===== src/rtl/dmem_arbiter.sv =====
// Data-memory port arbiter: core has priority, host gets a forced grant after
// STARVE_LIMIT denied cycles, and can lock the port for burst transfers.
module dmem_arbiter #(
  parameter int unsigned ADDR_W       = 8,
  parameter int unsigned DATA_W       = 8,
  parameter int unsigned STARVE_LIMIT = 4
) (
  input  logic              clk,
  input  logic              reset,
  input  logic              core_req,
  input  logic              core_we,
  input  logic [ADDR_W-1:0] core_addr,
  input  logic [DATA_W-1:0] core_wdata,
  output logic              core_stall,
  output logic              core_rvalid,
  output logic [DATA_W-1:0] core_rdata,
  input  logic              host_req,
  input  logic              host_we,
  input  logic              host_lock,
  input  logic [ADDR_W-1:0] host_addr,
  input  logic [DATA_W-1:0] host_wdata,
  output logic              host_ack,
  output logic              host_rvalid,
  output logic [DATA_W-1:0] host_rdata,
  output logic              locked,
  output logic              mem_en,
  output logic              mem_we,
  output logic [ADDR_W-1:0] mem_addr,
  output logic [DATA_W-1:0] mem_wdata,
  input  logic [DATA_W-1:0] mem_rdata
);

  typedef enum logic {ST_ARB, ST_LOCKED} state_t;
  typedef enum logic [1:0] {TAG_NONE, TAG_CORE, TAG_HOST} tag_t;

  localparam logic [3:0] LIMIT = 4'(STARVE_LIMIT);

  state_t     r_state, w_state_nxt;
  tag_t       r_tag, w_tag_nxt;
  logic [3:0] r_starve, w_starve_nxt;
  logic       w_gnt_core, w_gnt_host, w_starved;

  // Grants are masked while reset is held so the port is idle during reset.
  always_comb begin
    w_gnt_host = 1'b0;
    w_gnt_core = 1'b0;
    w_starved  = (r_starve == LIMIT);
    if (reset) begin
      if (r_state == ST_LOCKED) begin
        w_gnt_host = host_req;
      end else begin
        w_gnt_host = host_req & (~core_req | w_starved);
        w_gnt_core = core_req & ~w_gnt_host;
      end
    end
  end

  always_comb begin
    mem_en    = w_gnt_core | w_gnt_host;
    mem_we    = 1'b0;
    mem_addr  = '0;
    mem_wdata = '0;
    if (w_gnt_host) begin
      mem_we    = host_we;
      mem_addr  = host_addr;
      mem_wdata = host_wdata;
    end else if (w_gnt_core) begin
      mem_we    = core_we;
      mem_addr  = core_addr;
      mem_wdata = core_wdata;
    end
  end

  always_comb begin
    w_state_nxt  = r_state;
    w_tag_nxt    = TAG_NONE;
    w_starve_nxt = '0;

    if (host_req & ~w_gnt_host)
      w_starve_nxt = w_starved ? r_starve : r_starve + 4'd1;

    case (r_state)
      ST_ARB:    if (w_gnt_host & host_lock) w_state_nxt = ST_LOCKED;
      ST_LOCKED: if (!host_lock)             w_state_nxt = ST_ARB;
      default:                               w_state_nxt = ST_ARB;
    endcase

    if (w_gnt_host & ~host_we)
      w_tag_nxt = TAG_HOST;
    else if (w_gnt_core & ~core_we)
      w_tag_nxt = TAG_CORE;
  end

  always_ff @(posedge clk or negedge reset) begin
    if (!reset) begin
      r_state  <= ST_ARB;
      r_tag    <= TAG_NONE;
      r_starve <= '0;
    end else begin
      r_state  <= w_state_nxt;
      r_tag    <= w_tag_nxt;
      r_starve <= w_starve_nxt;
    end
  end

  always_comb begin
    host_ack    = w_gnt_host;
    core_stall  = core_req & ~w_gnt_core;
    locked      = (r_state == ST_LOCKED);
    core_rvalid = (r_tag == TAG_CORE);
    host_rvalid = (r_tag == TAG_HOST);
    core_rdata  = core_rvalid ? mem_rdata : '0;
    host_rdata  = host_rvalid ? mem_rdata : '0;
  end

endmodule


===== config.mk =====
export PLATFORM = asap7
export DESIGN_NAME = dmem_arbiter
export DESIGN_NICKNAME = d
export VERILOG_FILES = /design/src/rtl/dmem_arbiter.sv
export SDC_FILE = /design/constraint.sdc
export NUM_CORES = 1
export LEC_CHECK = 0
export ABC_AREA = 1
export BUFFER_PORTS_ARGS = -buffer_cell BUFx2_ASAP7_75t_R
export CAP_MARGIN = 15
export CORE_MARGIN = 2
export CORE_UTILIZATION = 42
export CORNER = WC
export CTS_CLUSTER_SIZE = 28
export DETAILED_ROUTE_END_ITERATION = 8
export PLACE_DENSITY_LB_ADDON = 0.08
export REMOVE_ABC_BUFFERS = 1
export SLEW_MARGIN = 20
export SYNTH_ARGS = -nofsm -noshare
export SYNTH_HDL_FRONTEND = slang
export SYNTH_SLANG_ARGS = --single-unit

===== constraint.sdc =====
# times in ps, capacitances in fF
create_clock -name clk -period 510 [get_ports clk]
set_input_delay 25.5 -clock clk [delete_from_list [all_inputs] [get_ports clk]]
set_output_delay 25.5 -clock clk [all_outputs]
set_load 2 [all_outputs]

===== asap7_excerpts/config.mk =====
# From asap7/config.mk (excerpt)
# The design's config.mk overrides what is set with ?=.
export DONT_USE_CELLS          = *x1p*_ASAP7* *xp*_ASAP7*
export DONT_USE_CELLS          += SDF* ICG*
export MIN_ROUTING_LAYER       ?= M2
export MIN_CLK_ROUTING_LAYER   ?= M4
export MAX_ROUTING_LAYER       ?= M7

===== asap7_excerpts/tech.lef =====
# From asap7/lef/asap7_tech_1x_201209.lef (excerpt)
LAYER M2
  TYPE ROUTING ;
  DIRECTION HORIZONTAL ;
  WIDTH 0.018 ;
  PITCH 0.045 0.036 ;
END M2
LAYER M3
  TYPE ROUTING ;
  DIRECTION VERTICAL ;
  PITCH 0.036 ;
  WIDTH 0.018 ;
END M3
LAYER M4
  TYPE ROUTING ;
  DIRECTION HORIZONTAL ;
  PITCH 0.048 ;
  WIDTH 0.024 ;
END M4
LAYER M5
  TYPE ROUTING ;
  DIRECTION VERTICAL ;
  PITCH 0.048 ;
  WIDTH 0.024 ;
END M5
LAYER M6
  TYPE ROUTING ;
  DIRECTION HORIZONTAL ;
  PITCH 0.064 ;
  WIDTH 0.032 ;
END M6
LAYER M7
  TYPE ROUTING ;
  DIRECTION VERTICAL ;
  PITCH 0.064 ;
  WIDTH 0.032 ;
  TYPE ROUTING ;
  DIRECTION VERTICAL ;
END M7
# From asap7/lef/asap7sc7p5t_28_R_1x_220121a.lef (excerpt)
SITE asap7sc7p5t
  CLASS CORE ;
  SIZE 0.054 BY 0.270 ;
END asap7sc7p5t

===== asap7_excerpts/setRC.tcl =====
# From asap7/setRC.tcl (excerpt)
# Resistance in kohm and capacitance in fF, per um of wire. Final timing uses extracted values instead.
set_layer_rc -layer M2 -resistance 4.62311E-02 -capacitance 1.84542E-01
set_layer_rc -layer M3 -resistance 3.63251E-02 -capacitance 1.53955E-01
set_layer_rc -layer M4 -resistance 2.03083E-02 -capacitance 1.89434E-01
set_layer_rc -layer M5 -resistance 1.93005E-02 -capacitance 1.71593E-01
set_layer_rc -layer M6 -resistance 1.18619E-02 -capacitance 1.76146E-01
set_layer_rc -layer M7 -resistance 1.25311E-02 -capacitance 1.47030E-01
set_wire_rc -signal -resistance 3.23151E-02 -capacitance 1.73323E-01
set_wire_rc -clock -resistance 5.13971E-02 -capacitance 1.44549E-01

===== asap7_excerpts/cells.lib =====
/* Parts of the Liberty data used for synthesis and timing (excerpt, values as in the source). It
   holds, for a selection of cell families, the type with the most instances after synthesis of run
   1. It also covers part of the worst setup path after synthesis of run 1. Some of that path's arcs
   have their delay table, in full. The other tables are samples, cut to their first index points.
   Units and nominal conditions, the same in each file, are given once. Everything else is left out.
   */
/* asap7/lib/NLDM/asap7sc7p5t_INVBUF_RVT_SS_nldm_220122.lib.gz */
library (asap7sc7p5t_INVBUF_RVT_SS_nldm_211120) {
  delay_model : table_lookup;
  capacitive_load_unit (1,ff);
  leakage_power_unit : "1pW";
  time_unit : "1ps";
  voltage_unit : "1V";
  nom_temperature : 100;
  nom_voltage : 0.63;
  operating_conditions (PVT_0P63V_100C) {
    process : 1;
    temperature : 100;
    voltage : 0.63;
  }
  cell (INVx1_ASAP7_75t_R) {
    area : 0.04374;
    leakage_power () {
      value : 707.158;
    }
    pin (Y) {
      direction : output;
      function : "!A";
      max_capacitance : 46.08;
    }
    pin (A) {
      direction : input;
      capacitance : 0.578766;
    }
  }
}
/* asap7/lib/NLDM/asap7sc7p5t_OA_RVT_SS_nldm_211120.lib.gz */
library (asap7sc7p5t_OA_RVT_SS_nldm_211120) {
  power_lut_template (power_template_7x7_x1) {
    variable_1 : input_transition_time;
    variable_2 : total_output_net_capacitance;
  }
  cell (OAI21x1_ASAP7_75t_R) {
    area : 0.11664;
    leakage_power () {
      value : 1909.21;
    }
    pin (Y) {
      direction : output;
      function : "(!A1 * !A2) + (!B)";
      max_capacitance : 46.08;
      internal_power () {
        related_pin : "B";
        when : "(!A1 * A2)";
        rise_power (power_template_7x7_x1) {
          index_1 ("5, 10, 20");
          index_2 ("0.72, 1.44, 2.88");
          values ( \
            "0.260313, 0.26357, 0.266428", \
            "0.255686, 0.258936, 0.263544", \
            "0.249446, 0.253824, 0.256895" \
          );
        }
      }
    }
    pin (A1) {
      direction : input;
      capacitance : 1.02824;
    }
    pin (A2) {
      direction : input;
      capacitance : 0.874367;
    }
    pin (B) {
      direction : input;
      capacitance : 1.16756;
    }
  }
}
/* asap7/lib/NLDM/asap7sc7p5t_SEQ_RVT_SS_nldm_220123.lib */
library (asap7sc7p5t_SEQ_RVT_SS_nldm_220123) {
  lu_table_template (delay_template_7x7) {
    variable_1 : input_net_transition;
    variable_2 : total_output_net_capacitance;
  }
  cell (DFFASRHQNx1_ASAP7_75t_R) {
    area : 0.37908;
    pin (QN) {
      direction : output;
      function : "IQN";
      max_capacitance : 46.08;
      timing () {
        related_pin : "CLK";
        timing_sense : non_unate;
        timing_type : rising_edge;
        cell_fall (delay_template_7x7) {
          index_1 ("5, 10, 20, 40, 80, 160, 320");
          index_2 ("0.72, 1.44, 2.88, 5.76, 11.52, 23.04, 46.08");
          values ( \
            "80.3453, 89.6984, 103.894, 124.444, 157.11, 215.258, 327.35", \
            "82.1774, 91.5516, 105.75, 126.286, 158.988, 217.08, 329.112", \
            "85.879, 95.2297, 109.433, 129.978, 162.66, 220.817, 332.963", \
            "92.7843, 102.134, 116.347, 136.878, 169.595, 227.733, 339.94", \
            "103.8, 113.186, 127.4, 147.952, 180.674, 238.76, 350.848", \
            "119.48, 128.851, 143.06, 163.615, 196.357, 254.443, 366.515", \
            "141.763, 151.05, 165.217, 185.76, 218.484, 276.574, 388.898" \
          );
        }
      }
    }
    pin (CLK) {
      direction : input;
      capacitance : 0.433982;
    }
    pin (D) {
      direction : input;
      capacitance : 0.527811;
    }
    pin (RESETN) {
      direction : input;
      capacitance : 0.704025;
    }
    pin (SETN) {
      direction : input;
      capacitance : 1.02641;
    }
    ff (IQN,IQNN) {
      clear : "!SETN";
      clocked_on : "CLK";
      next_state : "!D";
      preset : "!RESETN";
    }
  }
}
/* asap7/lib/NLDM/asap7sc7p5t_SIMPLE_RVT_SS_nldm_211120.lib.gz */
library (asap7sc7p5t_SIMPLE_RVT_SS_nldm_211120) {
  lu_table_template (delay_template_7x7_x1) {
    variable_1 : input_net_transition;
    variable_2 : total_output_net_capacitance;
  }
  power_lut_template (power_template_7x7_x1) {
    variable_1 : input_transition_time;
    variable_2 : total_output_net_capacitance;
  }
  cell (AND3x1_ASAP7_75t_R) {
    area : 0.08748;
    leakage_power () {
      value : 1507.8;
    }
    pin (Y) {
      direction : output;
      function : "(A * B * C)";
      max_capacitance : 46.08;
    }
    pin (A) {
      direction : input;
      capacitance : 0.548668;
    }
    pin (B) {
      direction : input;
      capacitance : 0.511133;
    }
    pin (C) {
      direction : input;
      capacitance : 0.510343;
    }
  }
  cell (NAND2x1_ASAP7_75t_R) {
    area : 0.08748;
    pin (Y) {
      direction : output;
      function : "(!A) + (!B)";
      max_capacitance : 46.08;
      timing () {
        related_pin : "A";
        timing_sense : negative_unate;
        timing_type : combinational;
        cell_rise (delay_template_7x7_x1) {
          index_1 ("5, 10, 20, 40, 80, 160, 320");
          index_2 ("0.72, 1.44, 2.88, 5.76, 11.52, 23.04, 46.08");
          values ( \
            "15.0962, 19.883, 29.2549, 47.7918, 84.6969, 158.391, 305.688", \
            "16.7544, 21.5823, 30.9931, 49.4975, 86.3887, 160.096, 307.408", \
            "20.3222, 25.1208, 34.5319, 53.1347, 90.0094, 163.691, 310.89", \
            "27.0473, 32.5429, 42.1174, 60.3528, 97.3364, 171.251, 318.23", \
            "36.5192, 44.0199, 56.3233, 75.6876, 112.783, 186.234, 333.076", \
            "49.6106, 59.9014, 76.6312, 102.907, 143.096, 216.843, 363.528", \
            "67.8863, 81.7722, 104.887, 140.586, 195.538, 278.349, 425.004" \
          );
        }
      }
    }
    pin (A) {
      direction : input;
      capacitance : 0.924899;
    }
    pin (B) {
      direction : input;
      capacitance : 0.924444;
    }
  }
  cell (NAND3x1_ASAP7_75t_R) {
    area : 0.16038;
    leakage_power () {
      value : 1108.92;
    }
    pin (Y) {
      direction : output;
      function : "(!A) + (!B) + (!C)";
      max_capacitance : 46.08;
      internal_power () {
        related_pin : "C";
        rise_power (power_template_7x7_x1) {
          index_1 ("5, 10");
          index_2 ("0.72, 1.44");
          values ( \
            "0.386201, 0.386565", \
            "0.382732, 0.383036" \
          );
        }
      }
    }
    pin (A) {
      direction : input;
      capacitance : 1.2053;
    }
    pin (B) {
      direction : input;
      capacitance : 1.17111;
    }
    pin (C) {
      direction : input;
      capacitance : 1.11928;
    }
  }
  cell (NOR2x1_ASAP7_75t_R) {
    area : 0.08748;
    leakage_power () {
      value : 1352.53;
    }
    pin (Y) {
      direction : output;
      function : "(!A * !B)";
      max_capacitance : 46.08;
      timing () {
        related_pin : "B";
        timing_sense : negative_unate;
        timing_type : combinational;
        cell_rise (delay_template_7x7_x1) {
          index_1 ("5, 10, 20, 40, 80, 160, 320");
          index_2 ("0.72, 1.44, 2.88, 5.76, 11.52, 23.04, 46.08");
          values ( \
            "12.1889, 16.9342, 26.1668, 44.5129, 81.1016, 154.208, 300.317", \
            "13.4956, 18.2622, 27.5688, 45.9378, 82.7083, 155.675, 301.895", \
            "16.5138, 21.2471, 30.6211, 48.9933, 85.4895, 158.619, 304.702", \
            "20.4932, 26.8619, 36.9603, 55.316, 91.9271, 164.929, 310.919", \
            "25.4163, 33.7926, 47.462, 68.3238, 104.858, 177.894, 323.032", \
            "30.898, 42.3245, 60.5409, 88.2329, 130.883, 203.894, 349.498", \
            "36.5327, 51.5052, 75.9461, 112.316, 169.817, 256.109, 400.973" \
          );
        }
      }
    }
    pin (A) {
      direction : input;
      capacitance : 0.940205;
    }
    pin (B) {
      direction : input;
      capacitance : 0.955654;
    }
  }
}

* The excerpt's cells in the synthesized netlist of run 1
** Cells by type
- INVx1 :: count 25, area of all instances 1.094 sq um
- OAI21x1 :: count 20, area of all instances 2.333 sq um
- NAND3x1 :: count 17, area of all instances 2.726 sq um
- AND3x1 :: count 17, area of all instances 1.487 sq um
- NOR2x1 :: count 10, area of all instances 0.875 sq um
- DFFASRHQNx1 :: count 7, area of all instances 2.654 sq um
- NAND2x1 :: count 3, area of all instances 0.262 sq um
- types not in the excerpt (10) :: count 22, area of all instances 2.726 sq um
- total :: count 121, area of all instances 14.157 sq um

* Slew, load and delay along the worst setup path after synthesis of run 1
OpenSTA, ideal clock, no wires.
** Start of the path
- Path type :: flip-flop to flip-flop
- Launch clock arrival :: 0.0 ps
** Arcs
- DFFASRHQNx1 :: arc CLK -> QN, edge in and out rise -> fall, slew at the input 0.0 ps, fanout 4, load capacitance 3.44 fF, arc delay 106.0 ps
- NAND2x1 :: arc A -> Y, edge in and out fall -> rise, slew at the input 65.3 ps, fanout 2, load capacitance 2.06 fF, arc delay 44.6 ps
- OAI21x1 :: arc A1 -> Y, edge in and out rise -> fall, slew at the input 51.4 ps, fanout 1, load capacitance 2.17 fF, arc delay 27.9 ps
- BUFx12f :: arc A -> Y, edge in and out fall -> fall, slew at the input 31.9 ps, fanout 9, load capacitance 12.52 fF, arc delay 37.2 ps
- NAND2x2 :: arc B -> Y, edge in and out fall -> rise, slew at the input 19.2 ps, fanout 5, load capacitance 5.26 fF, arc delay 30.1 ps
- NAND2x2 :: arc B -> Y, edge in and out rise -> fall, slew at the input 48.0 ps, fanout 4, load capacitance 3.82 fF, arc delay 27.0 ps
- NOR2x1 :: arc B -> Y, edge in and out fall -> rise, slew at the input 30.9 ps, fanout 1, load capacitance 0.53 fF, arc delay 17.2 ps
** At the end point
- Arrival :: 290.0 ps
- Required time :: 473.7 ps
- Slack :: 183.7 ps

==> results.md, run 1 <==
- Initial Util: 45.8%
- Clock share of power: 23.6%
- DR iter-0 viols: 32
- Sw Share: 42.4%
- Cell taking the most area after synthesis: NAND3x1
- Routed vias/inst: 5.35
- Area grow syn2layout: 51.3%
- Most common cell after layout, fill and taps aside: BUFx2
- GR Overflow Total: 0
- Worst hold path type: in -> reg
- CP delay by family, top: buffers and inverters
- Top-Level Pins: 86
- Most used cell, CP: NAND2x2
- Vias: 1364
- Total wire length: 445 µm
- Remaining DRCs: 0
- Synth Cell Area: 14.2 µm²
- Antenna cells: 0
- Comb pwr share: 54.7%
- Setup CP Type: reg -> out
- CP arrival: 439 ps
- Final Core Density: 69.3%
- Reg-to-reg slack, setup: 117 ps
- RSZ-0062 raised after global routing: no
- CTS Root Buffer Type: BUFx2
- Sink of the worst hold path: r_tag[0]
- Largest fanout on the critical path: 18
- Peak VDD IR: 1.47 mV
- Row cnt: 20
- DP HPWL: 400 µm
- Max stage delay cell, worst path: DFFASRHQNx1
- Synth top area share: 19.3%
- CP Cell Sequence: INVx3 > NAND2x2 > OAI21x1 > BUFx3 > NAND2x2 > NAND2x1 > BUFx2
- ANT nets after route: 0
- Leak pwr: 262 nW
- Share of cells above drive strength 1: 49.8%
- Nets: 263
- Vias in the first global route: 1404
- Fin Setup TNS: 0 ps
- Final min period: 464 ps
- NetSw: 0.0196 mW
- Post_cts resized: 0
- Reg2Reg Depth: 6
- Critical Path Source Type: register
- Setup crit end kind: output port
- Slew HR: 44.4%
- First drt pass iteration count: 2
- Top area cells in the synthesized netlist: NAND3x1 (19%), DFFASRHQNx1 (19%), OAI21x1 (16%)
- Register area share after synthesis: 18.7%
- Worst reg2reg startpoint: r_starve[0]
- Pwr Density: 2160 nW/µm²
- Die width: 9.81 µm
- Flop pwr share: 21.7%
- Most frequent cells in the layout: BUFx2 (95), INVx1 (25), OAI21x1 (20), AND3x1 (17), NAND3x1 (17)
- Routability Congestion: 0.515
- Mean Syn Cell Area: 0.117 µm²
- Largest net degree at the start of global routing: 21
- WL per Instance: 1.75 µm
- Register bit total from synthesis: 7
- Die H: 9.81 µm
- Total GRT Usage: 5.76%
- Crit share post-route: 91.0%
- Reg clk slew, reported paths: 24 ps
- Port buffer count: 85
- Setup Viol. Count Final: 0
- Tightest Pin Transition: 178 ps
- Worst Path Required: 485 ps
- Synth cell types: 17
- Max Root-Sink Buffers: 2
- Fmax: 2150 MHz
- Clock latency at the later pin of the worst-skew pair: 56 ps
- Status: complete, no violations
- Post-Layout Cell Count: 255
- Syn Inst Count: 121
- Hold-critical path depth: 3
- Number of max-cap violations: 0
- Clk sinks: 7
- Clock Skews: 3.81 ps
- H-Tree Depth: 1
- CTS tree: done
- CP max stage delay: 118 ps
- Count of pins over their slew limit: 0
- Internal: 0.0264 mW
- Core Box Area: 30.9 µm²
- Die area: 96.1 µm²
- First-pass GRT wire length: 711 µm
- Hold Vio Cnt, Final: 0
- Hold wc startpoint: core_we
- Num CTS Buffers: 3
- Reg-to-Reg End: r_starve[2]
- Placed Cells incl. Taps: 246
- Yosys Warn Count: 1
- Buf+Inv Stages, Crit Path: 3
==> per-layer routing <==
layer / GRT usage (%) / up-vias / wire length [µm]
M1: - / 564 / -
M2: 9.27 / 652 / 137
M3: 10.7 / 105 / 194
M4: 4.78 / 43 / 71
M5: 3.89 / 0 / 41
M6: 0 / 0 / 0
M7: 0 / - / 0
==> through the flow <==
step	worst slack, ps	area, µm²	hold slack [ps]	total power [mW]
final	45.9	21.4	9.01	0.0463
after global routing	24.1	21.4	7.03	0.0488
after CTS	43.0	21.4	8.22	0.0469
after detailed placement	111	20.8	30.1	0.0353
after global placement	116	20.8	29.1	0.0350
after floorplan	58.7	13.2	-2.75	0.0242
==> layout make-up <==
cell class | count | area (µm²)
timing repair buffer | 92 | 6.72
sequential | 7 | 2.65
clock buffer | 4 | 0.292
inverter | 26 | 1.17
tap | 40 | 1.17
tie | 7 | 0.306
multi-input combinational | 79 | 9.11
fill | 175 | 9.49
==> synth_stat cells (all sizes together) <==
cell type,n
AND2,4
AND3,17
AOI21,2
BUF,8
DFFASRHQN,7
INV,26
NAND2,6
NAND3,17
NOR2,10
OAI21,20
OR2,1
TIEHI,1
XOR2,2
==> state kept, by name (all words and copies together) (netlist names) <==
name      cells
locked        1
r_starve      4
r_tag         2
==> kinds of logic after synthesis <==
family          Yosys count  share of synthesized area (%)
other cells               1                          0.309
flops                     7                           18.7
buf+inv                  34                           16.6
simple gates             55                           44.0
compound gates           22                           18.1
xor+xnor                  2                           2.27
==> worst min-delay path, delay by kind of cell <==
| family | cells | cell delay (ps) |
|---|---|---|
| buffers and inverters | 2 | 46 |
| and+or+nand+nor | 1 | 15 |
==> power groups by stage <==
stage | Sequential, mW | Clock, mW | Combinational [mW]
floorplan | 0.0101 | 0 | 0.0141
global placement | 0.0102 | 0 | 0.0249
detailed placement | 0.0102 | 0 | 0.0251
CTS | 0.0101 | 0.0111 | 0.0257
global route | 0.0101 | 0.0118 | 0.0268
finish | 0.0101 | 0.0109 | 0.0253
==> worst max path at each step <==
stage	from	end	slack (ps)	cells past startpoint
floorplan	r_starve[2]	r_starve[0]	59	6
global placement	r_starve[2]	mem_en	116	7
detailed placement	r_starve[2]	mem_en	111	7
CTS	r_starve[2]	mem_en	43	7
global route	r_starve[2]	mem_en	24	7
finish	r_starve[2]	mem_en	46	7
==> what timing repair did <==
| item | CTS | global route |
|---|---|---|
| endpoints found under the hold margin | 10 | 0 |
| setup buffers | 0 | 0 |
| hold buffers | 5 | 0 |
No activity file was read; power rests on OpenSTA's default activity.
==> run 2, diff against run 1 <==
- ABC_AREA: 1 -> unset
- CORE_MARGIN: 2 -> 1
- CORE_UTILIZATION: 42 -> 41
- GPL_TIMING_DRIVEN: unset -> 1
==> run 2 against run 1 <==
Against the previous run: final cell count fell by 17%; synthesized area fell by 23%; combinational power fell by 14%; global-route usage rose by 2.9 points; power fell by 8.6%; largest cell class unchanged; sequential share of layout area rose by 2.2 points; worst hold slack got worse by 4.2 ps; critical endpoint is now mem_addr[2]; count of clock-buffer cells in the layout did not move; non-clock buffer count fell by 3; synthesized cell count fell by 28%.
==> results.md, run 2 <==
- Status: complete, no violations
- Reg clk slew, reported paths: 23 ps (about the same)
- Max FFs per register: 4 (unchanged)
- Antenna cells: 0 (unchanged)
- DRT M2 WL: 104 µm (-24%)
- CP arrival: 423 ps (-16 ps)
- Fill count: 162 (-7.4%)
- M3 WL: 152 µm (-22%)
- Setup WS post-layout: 61.8 ps (+15.9 ps)
- H-Tree Depth: 1 (unchanged)
- Port buffer count: 85 (unchanged)
- Main synth FF type: DFFASRHQNx1
- Row cnt: 18 (-10%)
- Largest fanout on the critical path: 19 (+1)
- Peak VDD IR: 1.01 mV (-31%)
- Max Root-Sink Buffers: 2 (unchanged)
- First drt pass iteration count: 4 (+2)
- Vias in the first global route: 1301 (-7.3%)
- WL per Instance: 1.74 µm (-0.53%)
- Worst hold path type: in -> reg
- Share of cells above drive strength 1: 69.3% (+20 points)
- GR Overflow Total: 0 (unchanged)
- First-pass GRT wire length: 571 µm (-20%)
- Cell taking the most area after synthesis: DFFASRHQNx1
- Slew HR: 44.3% (-0.097 points)
- Total power draw: 0.0423 mW (-8.6%)
- Worst Path Required: 485 ps (about the same)
- Nets: 224 (-15%)
- CTS tree: done
- Largest register by flop count: r_starve
- Vias: 1331 (-2.4%)
- Synth Cell Area: 11.0 µm² (-23%)
- Total wire length: 368 µm (-17%)
- Hold Vio Cnt, Final: 0 (unchanged)
- Reg-to-Reg End: r_tag[1]
- ANT nets after route: 0 (unchanged)
- Tightest Pin Transition: 178 ps (+0.311 ps)
- CTS Root Buffer Type: BUFx2
- Die area: 51.4 µm² (-47%)
- DR iter-0 viols: 31 (-3.1%)
- Setup CP Type: reg -> out
- Multi-input logic area: 7.01 µm² (-23%)
- Clk sinks: 7 (unchanged)
- DR top layer: M5
- Number of max-cap violations: 0 (unchanged)
- Sequential standard cell area: 2.65 µm² (unchanged)
- Setup crit end kind: output port
- Die width: 7.17 µm (-27%)
- Num CTS Buffers: 3 (unchanged)
- Hold-critical path depth: 2 (-1)
- Commonest cells in the netlist: AND3x1 (20), AO33x2 (17), INVx1 (8), BUFx2 (7), DFFASRHQNx1 (7)
- Clock latency at the later pin of the worst-skew pair: 54 ps (-2 ps)
- Leak pwr: 226 nW (-14%)
- Most frequent cells in the layout: BUFx2 (93), AND3x1 (20), AO33x2 (17), INVx1 (8)
- Top area cells in the synthesized netlist: DFFASRHQNx1 (24%), AO33x2 (23%), AND3x1 (16%)
- Mean Syn Cell Area: 0.126 µm² (+7.6%)
- Synth cell types: 21 (+4)
- Setup Viol. Count Final: 0 (unchanged)
- Final min period: 448 ps (-15.9 ps)
- Initial Util: 43.9% (-1.9 points)
- Register bit total from synthesis: 7 (unchanged)
- Reg-to-reg slack, setup: 183 ps (+66 ps)
- Syn Inst Count: 87 (-28%)
- RSZ-0062 raised after global routing: no
- Count of pins over their slew limit: 0 (unchanged)
- Count leader, synth: AND3x1
- Ys async rst share: 100% (unchanged)
- Largest net degree at the start of global routing: 25 (+19%)
- Area grow syn2layout: 66.3%
- Routed vias/inst: 6.28 (+17%)
- Dpl ws: 126 ps (+14.7 ps)
- WL M4: 78 µm (+9.9%)
- DP HPWL: 305 µm (-24%)
- Fin Setup TNS: 0 ps (unchanged)
- Sink of the worst hold path: locked
- Final Core Density: 73.0% (+3.7 points)
- Worst reg2reg startpoint: r_starve[1]
- Remaining DRCs: 0 (unchanged)
- Die H: 7.17 µm (-27%)
- Crit share post-route: 87.9% (-3.1 points)
- Reg2Reg Depth: 3 (-3)
- Pwr Density: 2330 nW/µm² (+7.6%)
- Synth top area share: 24.2% (+5.0 points)
- Register area share after synthesis: 24.2% (+5.5 points)
- Total GRT Usage: 8.65% (+2.9 points)
- Clock Skews: 2.74 ps (-1.06 ps)
- Routability Congestion: 0.553 (+7.3%)
- Core Box Area: 24.9 µm² (-19%)
- Hold wc startpoint: host_lock
- Critical Path Source Type: register
- Yosys Warn Count: 1 (unchanged)
- Fmax: 2230 MHz (+3.6%)
- Most common cell after layout, fill and taps aside: BUFx2
- Top-Level Pins: 86 (unchanged)
## run 2: cell types whose count changed in the layout (fill, tap and decap cells not counted), moves of 3 or more
cell	previous run	this run
AOI211x1	0	4
NAND3x1	17	0
INVx1	25	8
NOR2x1	10	0
AO33x2	0	17
AND3x1	17	20
OAI21x1	20	1
NAND2x2	3	0
## run 2: cells by family (layout without fill, tap and decap cells)
kind of cell / count (synthesis) / count (layout) / synth area share, %
buffers and inverters: 19 / 102 / 11.3
AOI/OAI and AO/OA: 26 / 26 / 35.3
and+or+nand+nor: 32 / 32 / 25.8
xor gates and xnor gates: 2 / 2 / 2.93
DFF: 7 / 7 / 24.2
other: 1 / 7 / 0.399
## run 2: repair_timing
action                                  in CTS  in global routing
endpoints found under the setup margin       0                  0
hold buffers                                 4                  0
endpoints found under the hold margin        9                  0
setup buffers                                0                  0
gates resized for setup                      0                  0
## run 2: cell type report
| class | count | share of cell area (%) |
|---|---|---|
| clock buffers | 4 | 1.60 |
| inverters | 9 | 2.24 |
| flip-flops and latches | 7 | 14.6 |
| tie cells | 7 | 1.68 |
| well taps | 36 | 5.76 |
| multi-input cells | 60 | 38.5 |
| repair buffers | 89 | 35.6 |
## run 2: routing by layer
| metal | vias up | track usage, % |
|---|---|---|
| M1 | 517 | - |
| M2 | 633 | 15.0 |
| M3 | 147 | 15.3 |
| M4 | 34 | 7.78 |
| M5 | 0 | 5.16 |
| M6 | 0 | 0 |
| M7 | - | 0 |
## run 2: how the worst max path moves through the flow
stage                            from          end  depth (start not counted)
after floorplan           r_starve[0]  mem_addr[0]                          3
after detailed placement  r_starve[0]  mem_addr[7]                          4
after global placement    r_starve[0]  mem_addr[3]                          4
after CTS                 r_starve[0]  mem_addr[7]                          4
final                     r_starve[0]  mem_addr[2]                          4
after global routing      r_starve[0]  mem_addr[2]                          4
## run 2: stage by stage
step,hold slack [ps],cell area [µm²],instances
2_1_floorplan,-2.75,10.4,83
3_3_place_gp,39.6,17.6,204
3_5_place_dp,40.7,17.6,204
4_1_cts,3.20,18.2,212
5_1_grt,3.30,18.2,212
6_report,4.77,18.2,212
## run 2: worst max-delay path, stage by stage (launching register included)
cell	delay, ps
DFFASRHQNx1	115
INVx1	31
OR4x2	104
AO33x2	79
BUFx2	38
## run 2: where the power goes
group / internal, mW / switching (mW)
Clock: 0.00613 / 0.00459
Sequential: 0.00871 / 0.00116
Combinational: 0.0117 / 0.00987
==> run 3, diff against run 2 <==
- MAX_ROUTING_LAYER: unset -> M5
==> run 3 against run 2 <==
Against the previous run: global-route usage increased by 2.9 points; count of clock-buffer cells in the layout unchanged; clock power about the same; via count decreased by 0.23%; worst setup slack gained 0.19 ps; first-iteration DRC count is 32% higher; clock skew increased by 0.20 ps.
==> results.md, run 3 (synthesis gave the netlist of run 2 again) <==
- Fin Setup TNS: 0 ps (unchanged)
- Die area: 51.4 µm² (unchanged)
- Largest fanout on the critical path: 19 (unchanged)
- WL M4: 62 µm (-21%)
- GR Overflow Total: 0 (unchanged)
- Routability Congestion: 0.588 (+6.4%)
- Remaining DRCs: 0 (unchanged)
- ANT nets after route: 0 (unchanged)
- Reg-to-Reg End: r_tag[1]
- Initial Util: 43.9% (unchanged)
- Die width: 7.17 µm (unchanged)
- Worst reg2reg startpoint: r_starve[1]
- DP HPWL: 307 µm (+0.62%)
- Critical Path Source Type: register
- Reg clk slew, reported paths: 23 ps (about the same)
- Top-Level Pins: 86 (unchanged)
- Total wire length: 375 µm (+1.9%)
- First-pass GRT wire length: 576 µm (+0.88%)
- Most frequent cells in the layout: BUFx2 (93), AND3x1 (20), AO33x2 (17), INVx1 (8)
- Num CTS Buffers: 3 (unchanged)
- Setup Viol. Count Final: 0 (unchanged)
- Antenna cells: 0 (unchanged)
- Vias: 1328 (-0.23%)
- Clock latency at the later pin of the worst-skew pair: 54 ps (about the same)
- Hold wc startpoint: host_lock
- Share of cells above drive strength 1: 69.3% (unchanged)
- WL per Instance: 1.77 µm (+1.9%)
- Leak pwr: 226 nW (unchanged)
- Clock Skews: 2.94 ps (+0.202 ps)
- Hold-critical path depth: 2 (unchanged)
- Max FFs per register: 4 (unchanged)
- Die H: 7.17 µm (unchanged)
- Post-CTS Repair Setup Buffers: 0 (unchanged)
- Reg-to-reg slack, setup: 185 ps (+2 ps)
- Worst hold path type: in -> reg
- Port buffer count: 85 (unchanged)
- Post_cts resized: 0 (unchanged)
- Cts hold-fix bufs: 4 (unchanged)
- Hold Vio Cnt, Final: 0 (unchanged)
- Reg2Reg Depth: 3 (unchanged)
- Pwr Density: 2330 nW/µm² (+0.37%)
- Nets: 224 (unchanged)
- Largest net degree at the start of global routing: 25 (unchanged)
- Core Box Area: 24.9 µm² (unchanged)
- Setup crit end kind: output port
- Tightest Pin Transition: 182 ps (+3.68 ps)
- Peak VDD IR: 0.986 mV (-2.4%)
- Most common cell after layout, fill and taps aside: BUFx2
- Row cnt: 18 (unchanged)
- Worst Path Required: 485 ps (about the same)
- CTS tree: done
- CP arrival: 422 ps (about the same)
- Clk sinks: 7 (unchanged)
- DRT M2 WL: 122 µm (+17%)
- M3 WL: 160 µm (+5.3%)
- Sink of the worst hold path: locked
- Max Root-Sink Buffers: 2 (unchanged)
- Slew HR: 43.1% (-1.2 points)
- Largest register by flop count: r_starve
- Setup CP Type: reg -> out
- Total power draw: 0.0425 mW (+0.37%)
- Status: complete, no violations
- First drt pass iteration count: 4 (unchanged)
- CTS Root Buffer Type: BUFx2
- Routed vias/inst: 6.26 (-0.23%)
- Number of max-cap violations: 0 (unchanged)
- Count of pins over their slew limit: 0 (unchanged)
- RSZ-0062 raised after global routing: no
- Area grow syn2layout: 66.3% (unchanged)
- Crit share post-route: 87.8% (about the same)
- Total GRT Usage: 11.5% (+2.9 points)
- Final min period: 448 ps (-0.187 ps)
- H-Tree Depth: 1 (unchanged)
- Fmax: 2230 MHz (about the same)
- Vias in the first global route: 1361 (+4.6%)
- DR iter-0 viols: 41 (+32%)
## run 3: cell counts in the layout (fill, tap and decap cells not counted)
Identical to the previous run, type by type.
## run 3: cell type report
cell class / count / area (µm²)
inverters: 9 / 0.408
multi-input cells: 60 / 7.01
flip-flops and latches: 7 / 2.65
well taps: 36 / 1.05
repair buffers: 89 / 6.49
fillers: 150 / 6.72
clock buffers: 4 / 0.292
tie cells: 7 / 0.306
## run 3: routing by layer
metal / GRT usage [%] / share of wire, % / vias up
M1: - / - / 517
M5: 5.24 / 7.7 / 0
M4: 5.62 / 17 / 30
M7: - / 0 / -
M2: 16.7 / 33 / 647
M6: - / 0 / 0
M3: 16.4 / 43 / 134
## run 3: critical path, cell delays in order, from the launching register on
cell and delay (ps):
DFFASRHQNx1 115, INVx1 31, OR4x2 104, AO33x2 79
BUFx2 37
## run 3: report_power, final
part | switching, mW | total [mW] | leakage (nW) | internal [mW]
clock | 0.00466 | 0.0108 | 3.77 | 0.00613
combinational | 0.00996 | 0.0218 | 209 | 0.0117
sequential | 0.00115 | 0.00987 | 13.6 | 0.00870
total | 0.0158 | 0.0425 | 226 | 0.0265
## run 3: how the worst max path moves through the flow
stage,slack [ps],cells after the start,start,end
2_1_floorplan,175,3,r_starve[0],mem_addr[0]
3_3_place_gp,132,4,r_starve[0],mem_addr[3]
3_5_place_dp,126,4,r_starve[0],mem_wdata[3]
4_1_cts,63,4,r_starve[0],mem_addr[7]
5_1_grt,54,4,r_starve[0],mem_addr[5]
6_report,62,4,r_starve[0],mem_addr[7]
## run 3: per-stage QoR
step	worst slack, ps	instance area [µm²]	std cells	util, %	hold WS (ps)
CTS	63.0	18.2	212	73.0	2.71
detailed placement	126	17.6	204	70.7	41.3
floorplan	175	10.4	83	-	-2.75
finish	62.0	18.2	212	73.0	4.68
global route	54.1	18.2	212	73.0	4.11
global placement	132	17.6	204	70.7	39.6
